===== config.mk =====
export PLATFORM = asap7
export DESIGN_NAME = branch_unit
export DESIGN_NICKNAME = d
export VERILOG_FILES = /design/src/rtl/branch_unit_pkg.sv /design/src/rtl/branch_cmp.sv /design/src/rtl/branch_unit.sv
export SDC_FILE = /design/constraint.sdc
export NUM_CORES = 1
export LEC_CHECK = 0
export BUFFER_PORTS_ARGS = -buffer_cell BUFx3_ASAP7_75t_R
export CAP_MARGIN = 20
export CORE_MARGIN = 1
export CORE_UTILIZATION = 55
export CORNER = TC
export DETAILED_ROUTE_END_ITERATION = 8
export PLACE_DENSITY = 0.83
export SETUP_SLACK_MARGIN = 10.0
export SLEW_MARGIN = 20
export SYNTH_ARGS = -nofsm -noshare
export SYNTH_HDL_FRONTEND = slang
export SYNTH_SLANG_ARGS = --single-unit
export TNS_END_PERCENT = 30

===== constraint.sdc =====
# times in ps, capacitances in fF
create_clock -name clk_in -period 855 [get_ports clk_in]
set_input_delay 171 -clock clk_in [delete_from_list [all_inputs] [get_ports clk_in]]
set_output_delay 171 -clock clk_in [all_outputs]
set_load 10 [all_outputs]

===== src/rtl/branch_unit_pkg.sv =====
// Shared branch types: the 3-bit BrFunc condition encoding used by the branch unit and its comparator.
package branch_unit_pkg;

  typedef enum logic [2:0] {
    BR_EQ   = 3'd0,
    BR_NEQ  = 3'd1,
    BR_LT   = 3'd2,
    BR_LTU  = 3'd3,
    BR_GE   = 3'd4,
    BR_GEU  = 3'd5,
    BR_DBR  = 3'd6,
    BR_NONE = 3'd7
  } br_func_e;

endpackage


===== src/rtl/branch_cmp.sv =====
// Combinational branch condition evaluator; signed/unsigned compares at XLEN bits.
module branch_cmp
  import branch_unit_pkg::*;
#(
  parameter int XLEN = 32
) (
  input  logic [XLEN-1:0] rval1,
  input  logic [XLEN-1:0] rval2,
  input  br_func_e        brFunc,
  output logic            taken
);

  always_comb begin
    taken = 1'b0;
    case (brFunc)
      BR_EQ:   taken = (rval1 == rval2);
      BR_NEQ:  taken = (rval1 != rval2);
      BR_LT:   taken = ($signed(rval1) < $signed(rval2));
      BR_LTU:  taken = (rval1 < rval2);
      BR_GE:   taken = ($signed(rval1) >= $signed(rval2));
      BR_GEU:  taken = (rval1 >= rval2);
      BR_DBR:  taken = 1'b1;
      default: taken = 1'b0;
    endcase
  end

endmodule


===== src/rtl/branch_unit.sv =====
// Branch resolve unit with one registered output stage (1-cycle latency, valid/ready, flush, mispredict counter).
// Optional JALR resolution when BRU_JALR_EN is defined; otherwise jalr_in is ignored.
module branch_unit
  import branch_unit_pkg::*;
#(
  parameter int XLEN  = 32,
  parameter int TAG_W = 4,
  parameter int CNT_W = 16
) (
  input  logic             clk_in,
  input  logic             rst_in,
  input  logic             issue_valid_in,
  output logic             issue_ready_out,
  input  logic [XLEN-1:0]  rval1_in,
  input  logic [XLEN-1:0]  rval2_in,
  input  logic [XLEN-1:0]  pc_in,
  input  logic [XLEN-1:0]  imm_in,
  input  logic [2:0]       brFunc_in,
  input  logic [TAG_W-1:0] tag_in,
  input  logic             pred_taken_in,
  input  logic [XLEN-1:0]  pred_target_in,
  input  logic             jalr_in,
  output logic             res_valid_out,
  input  logic             res_ready_in,
  output logic [TAG_W-1:0] res_tag_out,
  output logic             res_taken_out,
  output logic [XLEN-1:0]  res_next_pc_out,
  output logic [XLEN-1:0]  res_link_out,
  output logic             res_mispredict_out,
  input  logic             flush_in,
  output logic [CNT_W-1:0] mispredict_count_out
);

  logic            cmp_taken;
  logic            taken;
  logic            mispredict;
  logic            accept;
  logic            drain;
  logic [XLEN-1:0] target;
  logic [XLEN-1:0] seq_pc;
  logic [XLEN-1:0] next_pc;

  branch_cmp #(.XLEN(XLEN)) u_cmp (
    .rval1  (rval1_in),
    .rval2  (rval2_in),
    .brFunc (br_func_e'(brFunc_in)),
    .taken  (cmp_taken)
  );

  assign seq_pc = pc_in + XLEN'(4);

`ifdef BRU_JALR_EN
  always_comb begin
    if (jalr_in) begin
      taken  = 1'b1;
      target = (rval1_in + imm_in) & {{(XLEN-1){1'b1}}, 1'b0};
    end else begin
      taken  = cmp_taken;
      target = pc_in + imm_in;
    end
  end
`else
  logic jalr_unused;
  assign jalr_unused = jalr_in;
  assign taken       = cmp_taken;
  assign target      = pc_in + imm_in;
`endif

  assign next_pc    = taken ? target : seq_pc;
  assign mispredict = (taken != pred_taken_in) || (taken && (target != pred_target_in));

  assign issue_ready_out = !res_valid_out || res_ready_in;
  // A flush discards the presented issue even when the stage could take it.
  assign accept = issue_valid_in && issue_ready_out && !flush_in;
  assign drain  = res_valid_out && res_ready_in;

  always_ff @(posedge clk_in or posedge rst_in) begin
    if (rst_in) begin
      res_valid_out        <= 1'b0;
      res_tag_out          <= '0;
      res_taken_out        <= 1'b0;
      res_next_pc_out      <= '0;
      res_link_out         <= '0;
      res_mispredict_out   <= 1'b0;
      mispredict_count_out <= '0;
    end else begin
      if (accept) begin
        res_valid_out      <= 1'b1;
        res_tag_out        <= tag_in;
        res_taken_out      <= taken;
        res_next_pc_out    <= next_pc;
        res_link_out       <= seq_pc;
        res_mispredict_out <= mispredict;
      end else if (flush_in || drain) begin
        res_valid_out <= 1'b0;
      end
      if (drain && res_mispredict_out && (mispredict_count_out != {CNT_W{1'b1}})) begin
        mispredict_count_out <= mispredict_count_out + CNT_W'(1);
      end
    end
  end

endmodule


==> flow_summary.toml, run 1 <==
[critical_path]
r2r_start = "mispredict_count_out[1]$_DFFE_PP0P_"
cp_max_fo = 19
required_ps = 897
r2r_slack_ps = 423
startpoint_type = "primary input"
crit_type = "in -> reg"
cp-end-kind = "flop"
startpoint = "rval1_in[26]"
arrival_ps = 659

[synth]
netlist_top_cells_count = "INVx1, DFFASRHQNx1, XOR2x2"
avgSynthCellArea_um2 = 0.128
yosysMostFrequentCell = "INVx1"
ys_ff_latch = 87
synthCells = 990
yosysSeqAreaShare = 0.260
yosys_warnings = 1
yosysTopAreaCellShare = 0.260
synth_area_um2 = 127
synth_top_cell_by_area = "DFFASRHQNx1"
synth_top_flop_cell = "DFFASRHQNx1"
synthTopCellsByArea = "DFFASRHQNx1, XOR2x2, XNOR2x2"
ys_async_sr_fraction = 1.00
synth_cell_type_count = 44

[sta]
worstMarginPinSlew_ps = 236
fin_worst_skew_ps = 5.45
final.min_clock_period_ps = 617
finalSetupViolCount = 0
min_period_over_period = 0.721
setup-tns-final_ps = 0
rsz0062_at_grt = "false"
fmax_ghz = 1.62
hold_violations = 0
slew_headroom = 0.264
finalMaxSlewViolations = 0

[route]
drcViolationCount = 0
detail-route-antenna-nets = 0
drt-total-wl_mm = 2.90
vias = 10156
dr.pass1.iters = 4
via_per_inst = 7.07
drtIter0Drc = 162
wire_per_inst_um = 2.02

[global_route]
grt_pass1_vias = 9490
grt_max_degree = 78
gr-total-overflow = 0
grt_usage = 0.117
grt_pass1_wl_mm = 4.57

[cts]
ctsHoldBuffers = 0
htreeDepth = 3
clockRootBuffer = "BUFx4"
cts_sinks = 87
post-cts-setup-buffer-count = 0
cts_inserted_buffers = 9
worstSkewPairLatency_ps = 65
cts-resized-gates = 0
cts_tree = "built"
clockBufferDepth = 2
clk_pin_slew_ps = 26

[floorplanning]
dieArea_um2 = 295
rows = 55
die_h_um = 17.2
die_x_um = 17.2
coreArea_um2 = 225
ios = 262
start_util = 0.565

[finish]
fin_nets = 1496
register_area_um2 = 33.0
fill_cells = 1280
drive_above_1_share = 0.526
final_cells = 1436
multi_input_area_um2 = 84.6
num_antenna_cells = 0
areaGrowthSynthToFinish_pct = 23.6

[place]
portBuffers = 260
hpwl_mm = 2.47
dp.cells = 1418
gp_congestion = 0.580

[run]
drv_cap = 0

[min_path]
hold_path_class = "reg -> reg"
hold_start = "res_next_pc_out[1]$_DFFE_PP0P_"

[status]
status = "finished clean"

[power_and_ir_drop]
ir_drop_mv = 2.72
p_leak_nw = 119
p_per_area_nw_per_um2 = 3670
[placed cells by master, fill, tap and decap left out, types with 2 or more instances in the layout]
cell and count:
OA21x2 47, BUFx16f 2, OR4x1 15, AOI22x1 3
XNOR2x1 8, NOR2x1 15, AND3x1 33, BUFx10 3
OR3x1 23, NOR3x1 3, DFFASRHQNx1 87, AO31x2 2
AND5x1 2, OAI21x1 14, OA22x2 3, XNOR2x2 71
AO222x2 2, OA211x2 47, AO211x2 3, XOR2x2 77
AO221x1 16, AOI21x1 7, MAJx2 37, OR5x1 9
AND2x2 72, AND4x1 19, AO21x1 51, INVx1 142
AO21x2 23, NAND3x1 3, OAI22x1 6, TIEHIx1 87
BUFx4 9, OR2x2 24, NAND2x1 74, INVx3 2
AOI211x1 2, AO22x1 7, BUFx3 266
[state kept, by name (all words and copies together), names as in the netlist]
| register | count |
|---|---|
| res_link_out | 32 |
| res_next_pc_out | 32 |
| mispredict_count_out | 16 |
| res_tag_out | 4 |
| res_mispredict_out | 1 |
| res_taken_out | 1 |
| res_valid_out | 1 |
[cells by family (layout without fill, tap and decap cells)]
group	count (synthesis)	in the layout	synth area share
AOI/OAI and AO/OA	236	236	0.212
xor gates and xnor gates	156	156	0.198
adders and majority gates	38	38	0.0399
buffers and inverters	177	427	0.0722
DFF	87	87	0.260
other	1	87	0.000345
and+or+nand+nor	295	295	0.217
[report_power, final]
group | switching, mW | internal, mW
Clock | 0.0415 | 0.0365
Sequential | 0.0145 | 0.136
Combinational | 0.199 | 0.147
Total | 0.255 | 0.320
[cell type report]
type,count,area share
Timing Repair Buffer,268,0.153
Sequential cell,87,0.210
Clock inverter,3,0.00168
Tie cell,87,0.0243
Tap cell,110,0.0205
Inverter,143,0.0401
Clock buffer,13,0.0102
Multi-Input combinational cell,725,0.540
[metrics by stage]
step	util	setup WS (ps)	power [mW]	hold slack, ps	cell area [µm²]
after CTS	0.695	237	0.574	56.6	156
final	0.698	238	0.575	56.1	157
after floorplan	-	280	0.418	54.8	131
after global routing	0.698	227	0.591	59.0	157
after detailed placement	0.687	169	0.499	57.8	154
after global placement	0.687	170	0.496	57.3	154
[final timing paths]
kind                                                              to  depth (start not counted)
worst max-delay path                  res_next_pc_out[1]$_DFFE_PP0P_                         13
max in group asynchronous                res_link_out[6]$_DFFE_PP0P_                          3
worst min-delay path                  res_next_pc_out[1]$_DFFE_PP0P_                          1
worst max register to register  mispredict_count_out[13]$_DFFE_PP0P_                         10
worst min register to register        res_next_pc_out[1]$_DFFE_PP0P_                          1
min in group asynchronous        mispredict_count_out[2]$_DFFE_PP0P_                          2
[per-layer routing]
layer / vias to the layer above / GRT usage / routed length (µm)
M1: 3912 / - / -
M3: 713 / 0.221 / 1320
M6: 0 / 0 / 0
M4: 157 / 0.0441 / 387
M7: - / 0 / 0
M5: 0 / 0.0400 / 153
M2: 5374 / 0.270 / 1040
[worst max-delay path, cell delays in order]
cell     delay (ps)
BUFx3            17
XNOR2x1          19
OA211x2          45
NAND3x2          20
NOR3x1           22
OA211x2          45
OR4x1            51
OA211x2          38
OR4x1            94
BUFx3            62
AND2x2           30
OR3x1            32
OAI21x1           9
(Power assumes the default switching activity.)
==> inputs of run 2 (changes only) <==
--- a/config.mk
+++ b/config.mk
@@ -8,10 +8,10 @@
 export BUFFER_PORTS_ARGS = -buffer_cell BUFx3_ASAP7_75t_R
 export CAP_MARGIN = 20
 export CORE_MARGIN = 1
-export CORE_UTILIZATION = 55
+export CORE_UTILIZATION = 50
 export CORNER = TC
 export DETAILED_ROUTE_END_ITERATION = 8
-export PLACE_DENSITY = 0.83
+export PLACE_DENSITY = 0.8
 export SETUP_SLACK_MARGIN = 10.0
 export SLEW_MARGIN = 20
 export SYNTH_ARGS = -nofsm -noshare
==> constraint.sdc (replaced) <==
# times in ps, capacitances in fF
create_clock -name clk_in -period 560 [get_ports clk_in]
set_input_delay 112 -clock clk_in [delete_from_list [all_inputs] [get_ports clk_in]]
set_output_delay 112 -clock clk_in [all_outputs]
set_load 10 [all_outputs]
==> run 2 against run 1 <==
  * Hold slack better by 0.26 ps
  * Critical path type unchanged
  * Worst setup slack got worse by 170 ps
  * Largest power group unchanged
  * Wire length is 0.35% higher
  * Sequential power up 53%
==> flow_summary.toml, run 2 (same netlist as run 1, synthesis figures left out) <==
[status]
status = "finished clean"

[route]
drt-total-wl_mm = 2.91
detail-route-antenna-nets = 0
via_per_inst = 6.98
drcViolationCount = 0
vias = 10138
wire_per_inst_um = 2.00
dr.pass1.iters = 6
drtIter0Drc = 164

[power_and_ir_drop]
seqPwrFrac = 0.266
pwr-share-clk = 0.123
ir_drop_mv = 4.02
p_leak_nw = 120
finalPower_mw = 0.868
p_int_mw = 0.484
combPwrFrac = 0.611
switching_share = 0.443
p_switching_mw = 0.385
p_per_area_nw_per_um2 = 5510

[place]
gp_congestion = 0.581
portBuffers = 260
dpl_worst_slack_ps = -3.50
dp.cells = 1437
hpwl_mm = 2.53

[finish]
layout_commonest_cell = "BUFx3"
register_area_um2 = 33.0
fin_nets = 1507
layout_common_cells = "BUFx3, INVx1, DFFASRHQNx1, TIEHIx1, XOR2x2"
drive_above_1_share = 0.530
fill_cells = 1428
fin_util = 0.633
num_antenna_cells = 0
multi_input_area_um2 = 84.6
reg_top3 = "res_link_out (32), res_next_pc_out (32), mispredict_count_out (16)"
areaGrowthSynthToFinish_pct = 24.2
final_cells = 1453

[sta]
fmax_ghz = 2.02
final.min_clock_period_ps = 494
setup_slack_ps = 65.8
min_period_over_period = 0.882
slew_headroom = 0.400
finalMaxSlewViolations = 0
worstMarginPinSlew_ps = 192
rsz0062_at_grt = "false"
hold_violations = 0
hold_slack_ps = 56.3
fin_worst_skew_ps = 4.41
finalSetupViolCount = 0

[cts]
cts_tree = "built"
cts_sinks = 87
htreeDepth = 3
clk_pin_slew_ps = 25
post-cts-setup-buffer-count = 0
cts-resized-gates = 0
worstSkewPairLatency_ps = 64
cts_inserted_buffers = 9
ctsHoldBuffers = 0
clockBufferDepth = 2
clockRootBuffer = "BUFx4"

[min_path]
whs_path_depth = 1
hold_path_class = "reg -> reg"

[critical_path]
required_ps = 618
cp-end-kind = "flop"
reg2reg_depth = 10
cp_max_fo = 3
startpoint_type = "primary input"
arrival_ps = 552
crit_type = "in -> reg"

[run]
drv_cap = 0

[global_route]
gr-total-overflow = 0
grt_pass1_vias = 9377
grt_usage = 0.108
grt_pass1_wl_mm = 4.51
grt_max_degree = 61

[floorplanning]
die_x_um = 17.9
ios = 262
start_util = 0.510
coreArea_um2 = 249
dieArea_um2 = 321
rows = 58
die_h_um = 17.9
[run 2: changes by cell type in the layout (fill, tap and decap cells not counted), sizes merged]
cell	previous run	this run
INV	146	145
BUF	281	293
[run 2: area by class of cell]
type,instances,area share
Sequential cell,87,0.209
Clock buffer,14,0.00944
Clock inverter,2,0.00111
Timing Repair Buffer,279,0.157
Tap cell,116,0.0215
Tie cell,87,0.0242
Inverter,143,0.0399
Multi-Input combinational cell,725,0.537
[run 2: power groups by stage]
stage	logic (mW)	registers, mW	clock network [mW]
3_5_place_dp	0.531	0.236	0
5_1_grt	0.548	0.233	0.114
4_1_cts	0.532	0.231	0.108
2_1_floorplan	0.405	0.233	0
3_3_place_gp	0.528	0.235	0
6_report	0.531	0.231	0.107
[run 2: path summary, 6_finish.rpt]
kind | startpoint | end | slack, ps
max in group asynchronous | rst_in | mispredict_count_out[7]$_DFFE_PP0P_ | 367
hold / removal | res_next_pc_out[1]$_DFFE_PP0P_ | res_next_pc_out[1]$_DFFE_PP0P_ | 56
min in group asynchronous | rst_in | res_next_pc_out[28]$_DFFE_PP0P_ | 73
setup / recovery | pc_in[0] | res_mispredict_out$_DFFE_PP0P_ | 66
hold reg to reg | res_next_pc_out[1]$_DFFE_PP0P_ | res_next_pc_out[1]$_DFFE_PP0P_ | 56
setup reg to reg | mispredict_count_out[1]$_DFFE_PP0P_ | mispredict_count_out[13]$_DFFE_PP0P_ | 131
[run 2: worst max-delay path, stage by stage]
cell	delay (ps)
BUFx3	15
AND2x2	21
FAx1	29
INVx1	17
MAJx2	35
OA21x2	29
OR2x2	27
XOR2x2	37
XOR2x2	27
OR5x1	39
OR5x1	47
OR5x1	48
OR4x1	42
OA31x2	25
[run 2: per-layer routing]
layer	vias up	GRT usage	wire length [µm]
M1	3936	-	-
M2	5383	0.241	1010
M3	686	0.208	1350
M4	133	0.0489	426
M5	0	0.0300	116
M6	0	0	0
M7	-	0	0
[run 2: per-stage QoR]
stage,TNS (ps),area [µm²]
after floorplan,0,131
after global placement,-2.32,156
after detailed placement,-3.50,156
after CTS,0,157
after global routing,0,157
final,0,157
==> inputs of run 3 (changes only) <==
--- a/config.mk
+++ b/config.mk
@@ -8,10 +8,9 @@
 export BUFFER_PORTS_ARGS = -buffer_cell BUFx3_ASAP7_75t_R
 export CAP_MARGIN = 20
 export CORE_MARGIN = 1
-export CORE_UTILIZATION = 50
+export CORE_UTILIZATION = 35
 export CORNER = TC
 export DETAILED_ROUTE_END_ITERATION = 8
-export PLACE_DENSITY = 0.8
 export SETUP_SLACK_MARGIN = 10.0
 export SLEW_MARGIN = 20
 export SYNTH_ARGS = -nofsm -noshare
==> run 3 against run 2 <==
  * Maximum frequency down 1.5%
  * Sequential share of layout area decreased by 0.089 points
  * Combinational power about the same
  * Critical path depth unchanged
  * Clock skew fell by 0.061 ps
  * Cell count grew 1.6%
  * Count of clock-buffer cells in the layout unchanged
  * Global-route usage shrank 2.0 points
  * Die area increased by 38%
  * Largest power group unchanged
  * Via count down 0.40%
  * Clock power grew 12%
  * Power increased by 1.4%
==> flow_summary.toml, run 3 (same netlist as run 1, synthesis figures left out) <==
[power_and_ir_drop]
switching_share = 0.440
p_int_mw = 0.493
p_leak_nw = 120
seqPwrFrac = 0.262
pwr-share-clk = 0.136
p_switching_mw = 0.387
p_per_area_nw_per_um2 = 5570
combPwrFrac = 0.602
finalPower_mw = 0.881
ir_drop_mv = 2.09

[cts]
worstSkewPairLatency_ps = 65
clockRootBuffer = "BUFx4"
post-cts-setup-buffer-count = 0
ctsHoldBuffers = 0
clockBufferDepth = 2
clk_pin_slew_ps = 24
cts_tree = "built"
htreeDepth = 3
cts-resized-gates = 0
cts_inserted_buffers = 9
cts_sinks = 87

[route]
drtIter0Drc = 190
dr.pass1.iters = 4
wl_m2_mm = 1.26
wire_per_inst_um = 2.17
vias = 10097
route.m4.wl_um = 364
via_per_inst = 6.84
drcViolationCount = 0
wl_m3_mm = 1.44
detail-route-antenna-nets = 0
drt-total-wl_mm = 3.21

[place]
hpwl_mm = 2.76
portBuffers = 260
gp_congestion = 0.590
dp.cells = 1461
placed_area_um2 = 156
dpl_worst_slack_ps = -11.5

[floorplanning]
start_util = 0.354
die_h_um = 21.0
die_x_um = 21.0
coreArea_um2 = 358
dieArea_um2 = 442
ios = 262
rows = 70

[global_route]
grt_max_degree = 68
gr-total-overflow = 0
grt_pass1_wl_mm = 4.90
grt_pass1_vias = 9444
grt_usage = 0.0877

[sta]
finalMaxSlewViolations = 0
slew_headroom = 0.335
hold_violations = 0
fmax_ghz = 1.99
setup_slack_ps = 58.1
rsz0062_at_grt = "false"
worstMarginPinSlew_ps = 213
fin_worst_skew_ps = 4.35
min_period_over_period = 0.896
finalSetupViolCount = 0
final.min_clock_period_ps = 502

[finish]
final_cells = 1476
layout_common_cells = "BUFx3, INVx1, DFFASRHQNx1, TIEHIx1, XOR2x2"
num_antenna_cells = 0
layout_commonest_cell = "BUFx3"
drive_above_1_share = 0.530
final_cell_area_um2 = 158
reg_top3 = "res_link_out (32), res_next_pc_out (32), mispredict_count_out (16)"
areaGrowthSynthToFinish_pct = 24.7
fin_nets = 1507
fin_util = 0.442

[critical_path]
startpoint_type = "primary input"
cp-end-kind = "flop"
crit_type = "in -> reg"
cp_max_fo = 3
arrival_ps = 561
required_ps = 619

[status]
status = "finished clean"

[run]
drv_cap = 0

[min_path]
hold_path_class = "reg -> reg"
## run 3: cell types whose count changed in the layout (fill, tap and decap cells not counted)
| cell | previous run | this run |
|---|---|---|
| BUFx10 | 1 | 3 |
| BUFx2 | 3 | 1 |
| BUFx3 | 274 | 277 |
| BUFx6f | 4 | 2 |
| BUFx8 | 2 | 1 |
| INVx3 | 2 | 1 |
| INVx4 | 0 | 1 |
| INVx5 | 1 | 0 |
## run 3: stage by stage
step	TNS (ps)	hold slack (ps)
6_report	0	56.2
5_1_grt	0	57.6
4_1_cts	0	56.4
3_5_place_dp	-11.5	57.4
3_3_place_gp	-10.8	57.3
2_1_floorplan	0	54.8
## run 3: path summary, 6_finish.rpt
check / slack, ps / cells after the start / from / to
worst max-delay path: 58 / 14 / pc_in[0] / res_mispredict_out$_DFFE_PP0P_
worst min-delay path: 56 / 1 / res_next_pc_out[1]$_DFFE_PP0P_ / res_next_pc_out[1]$_DFFE_PP0P_
worst max register to register: 133 / 10 / mispredict_count_out[1]$_DFFE_PP0P_ / mispredict_count_out[13]$_DFFE_PP0P_
worst min register to register: 56 / 1 / res_next_pc_out[1]$_DFFE_PP0P_ / res_next_pc_out[1]$_DFFE_PP0P_
max in group asynchronous: 353 / 3 / rst_in / res_link_out[25]$_DFFE_PP0P_
min in group asynchronous: 87 / 2 / rst_in / res_next_pc_out[16]$_DFFE_PP0P_
## run 3: worst max-delay path, stage by stage
cell,delay [ps]
BUFx3,15
AND2x2,21
FAx1,29
INVx1,18
MAJx2,36
OA21x2,30
OR2x2,27
XOR2x2,37
XOR2x2,27
OR5x1,42
OR5x1,46
OR5x1,48
OR4x1,45
OA31x2,26
## run 3: cell type report
class	count	area [µm²]
clock buffer	14	1.78
tie	87	3.81
clock inverter	1	0.0875
fill	1912	200
inverter	143	6.28
tap	140	4.08
multi-input combinational	725	84.6
sequential	87	33.0
timing repair buffer	279	24.5
## run 3: metal layers
metal,vias to the layer above,share of wire,track usage
M1,3931,-,-
M2,5466,0.39,0.201
M3,552,0.45,0.165
M4,148,0.11,0.0384
M5,0,0.044,0.0272
M6,0,0,0
M7,-,0,0
## run 3: power by group through the flow
stage	registers [mW]	clock network (mW)	logic, mW
after floorplan	0.233	0	0.405
after global placement	0.235	0	0.531
after detailed placement	0.236	0	0.533
after CTS	0.231	0.122	0.533
after global routing	0.233	0.127	0.550
final	0.231	0.120	0.530
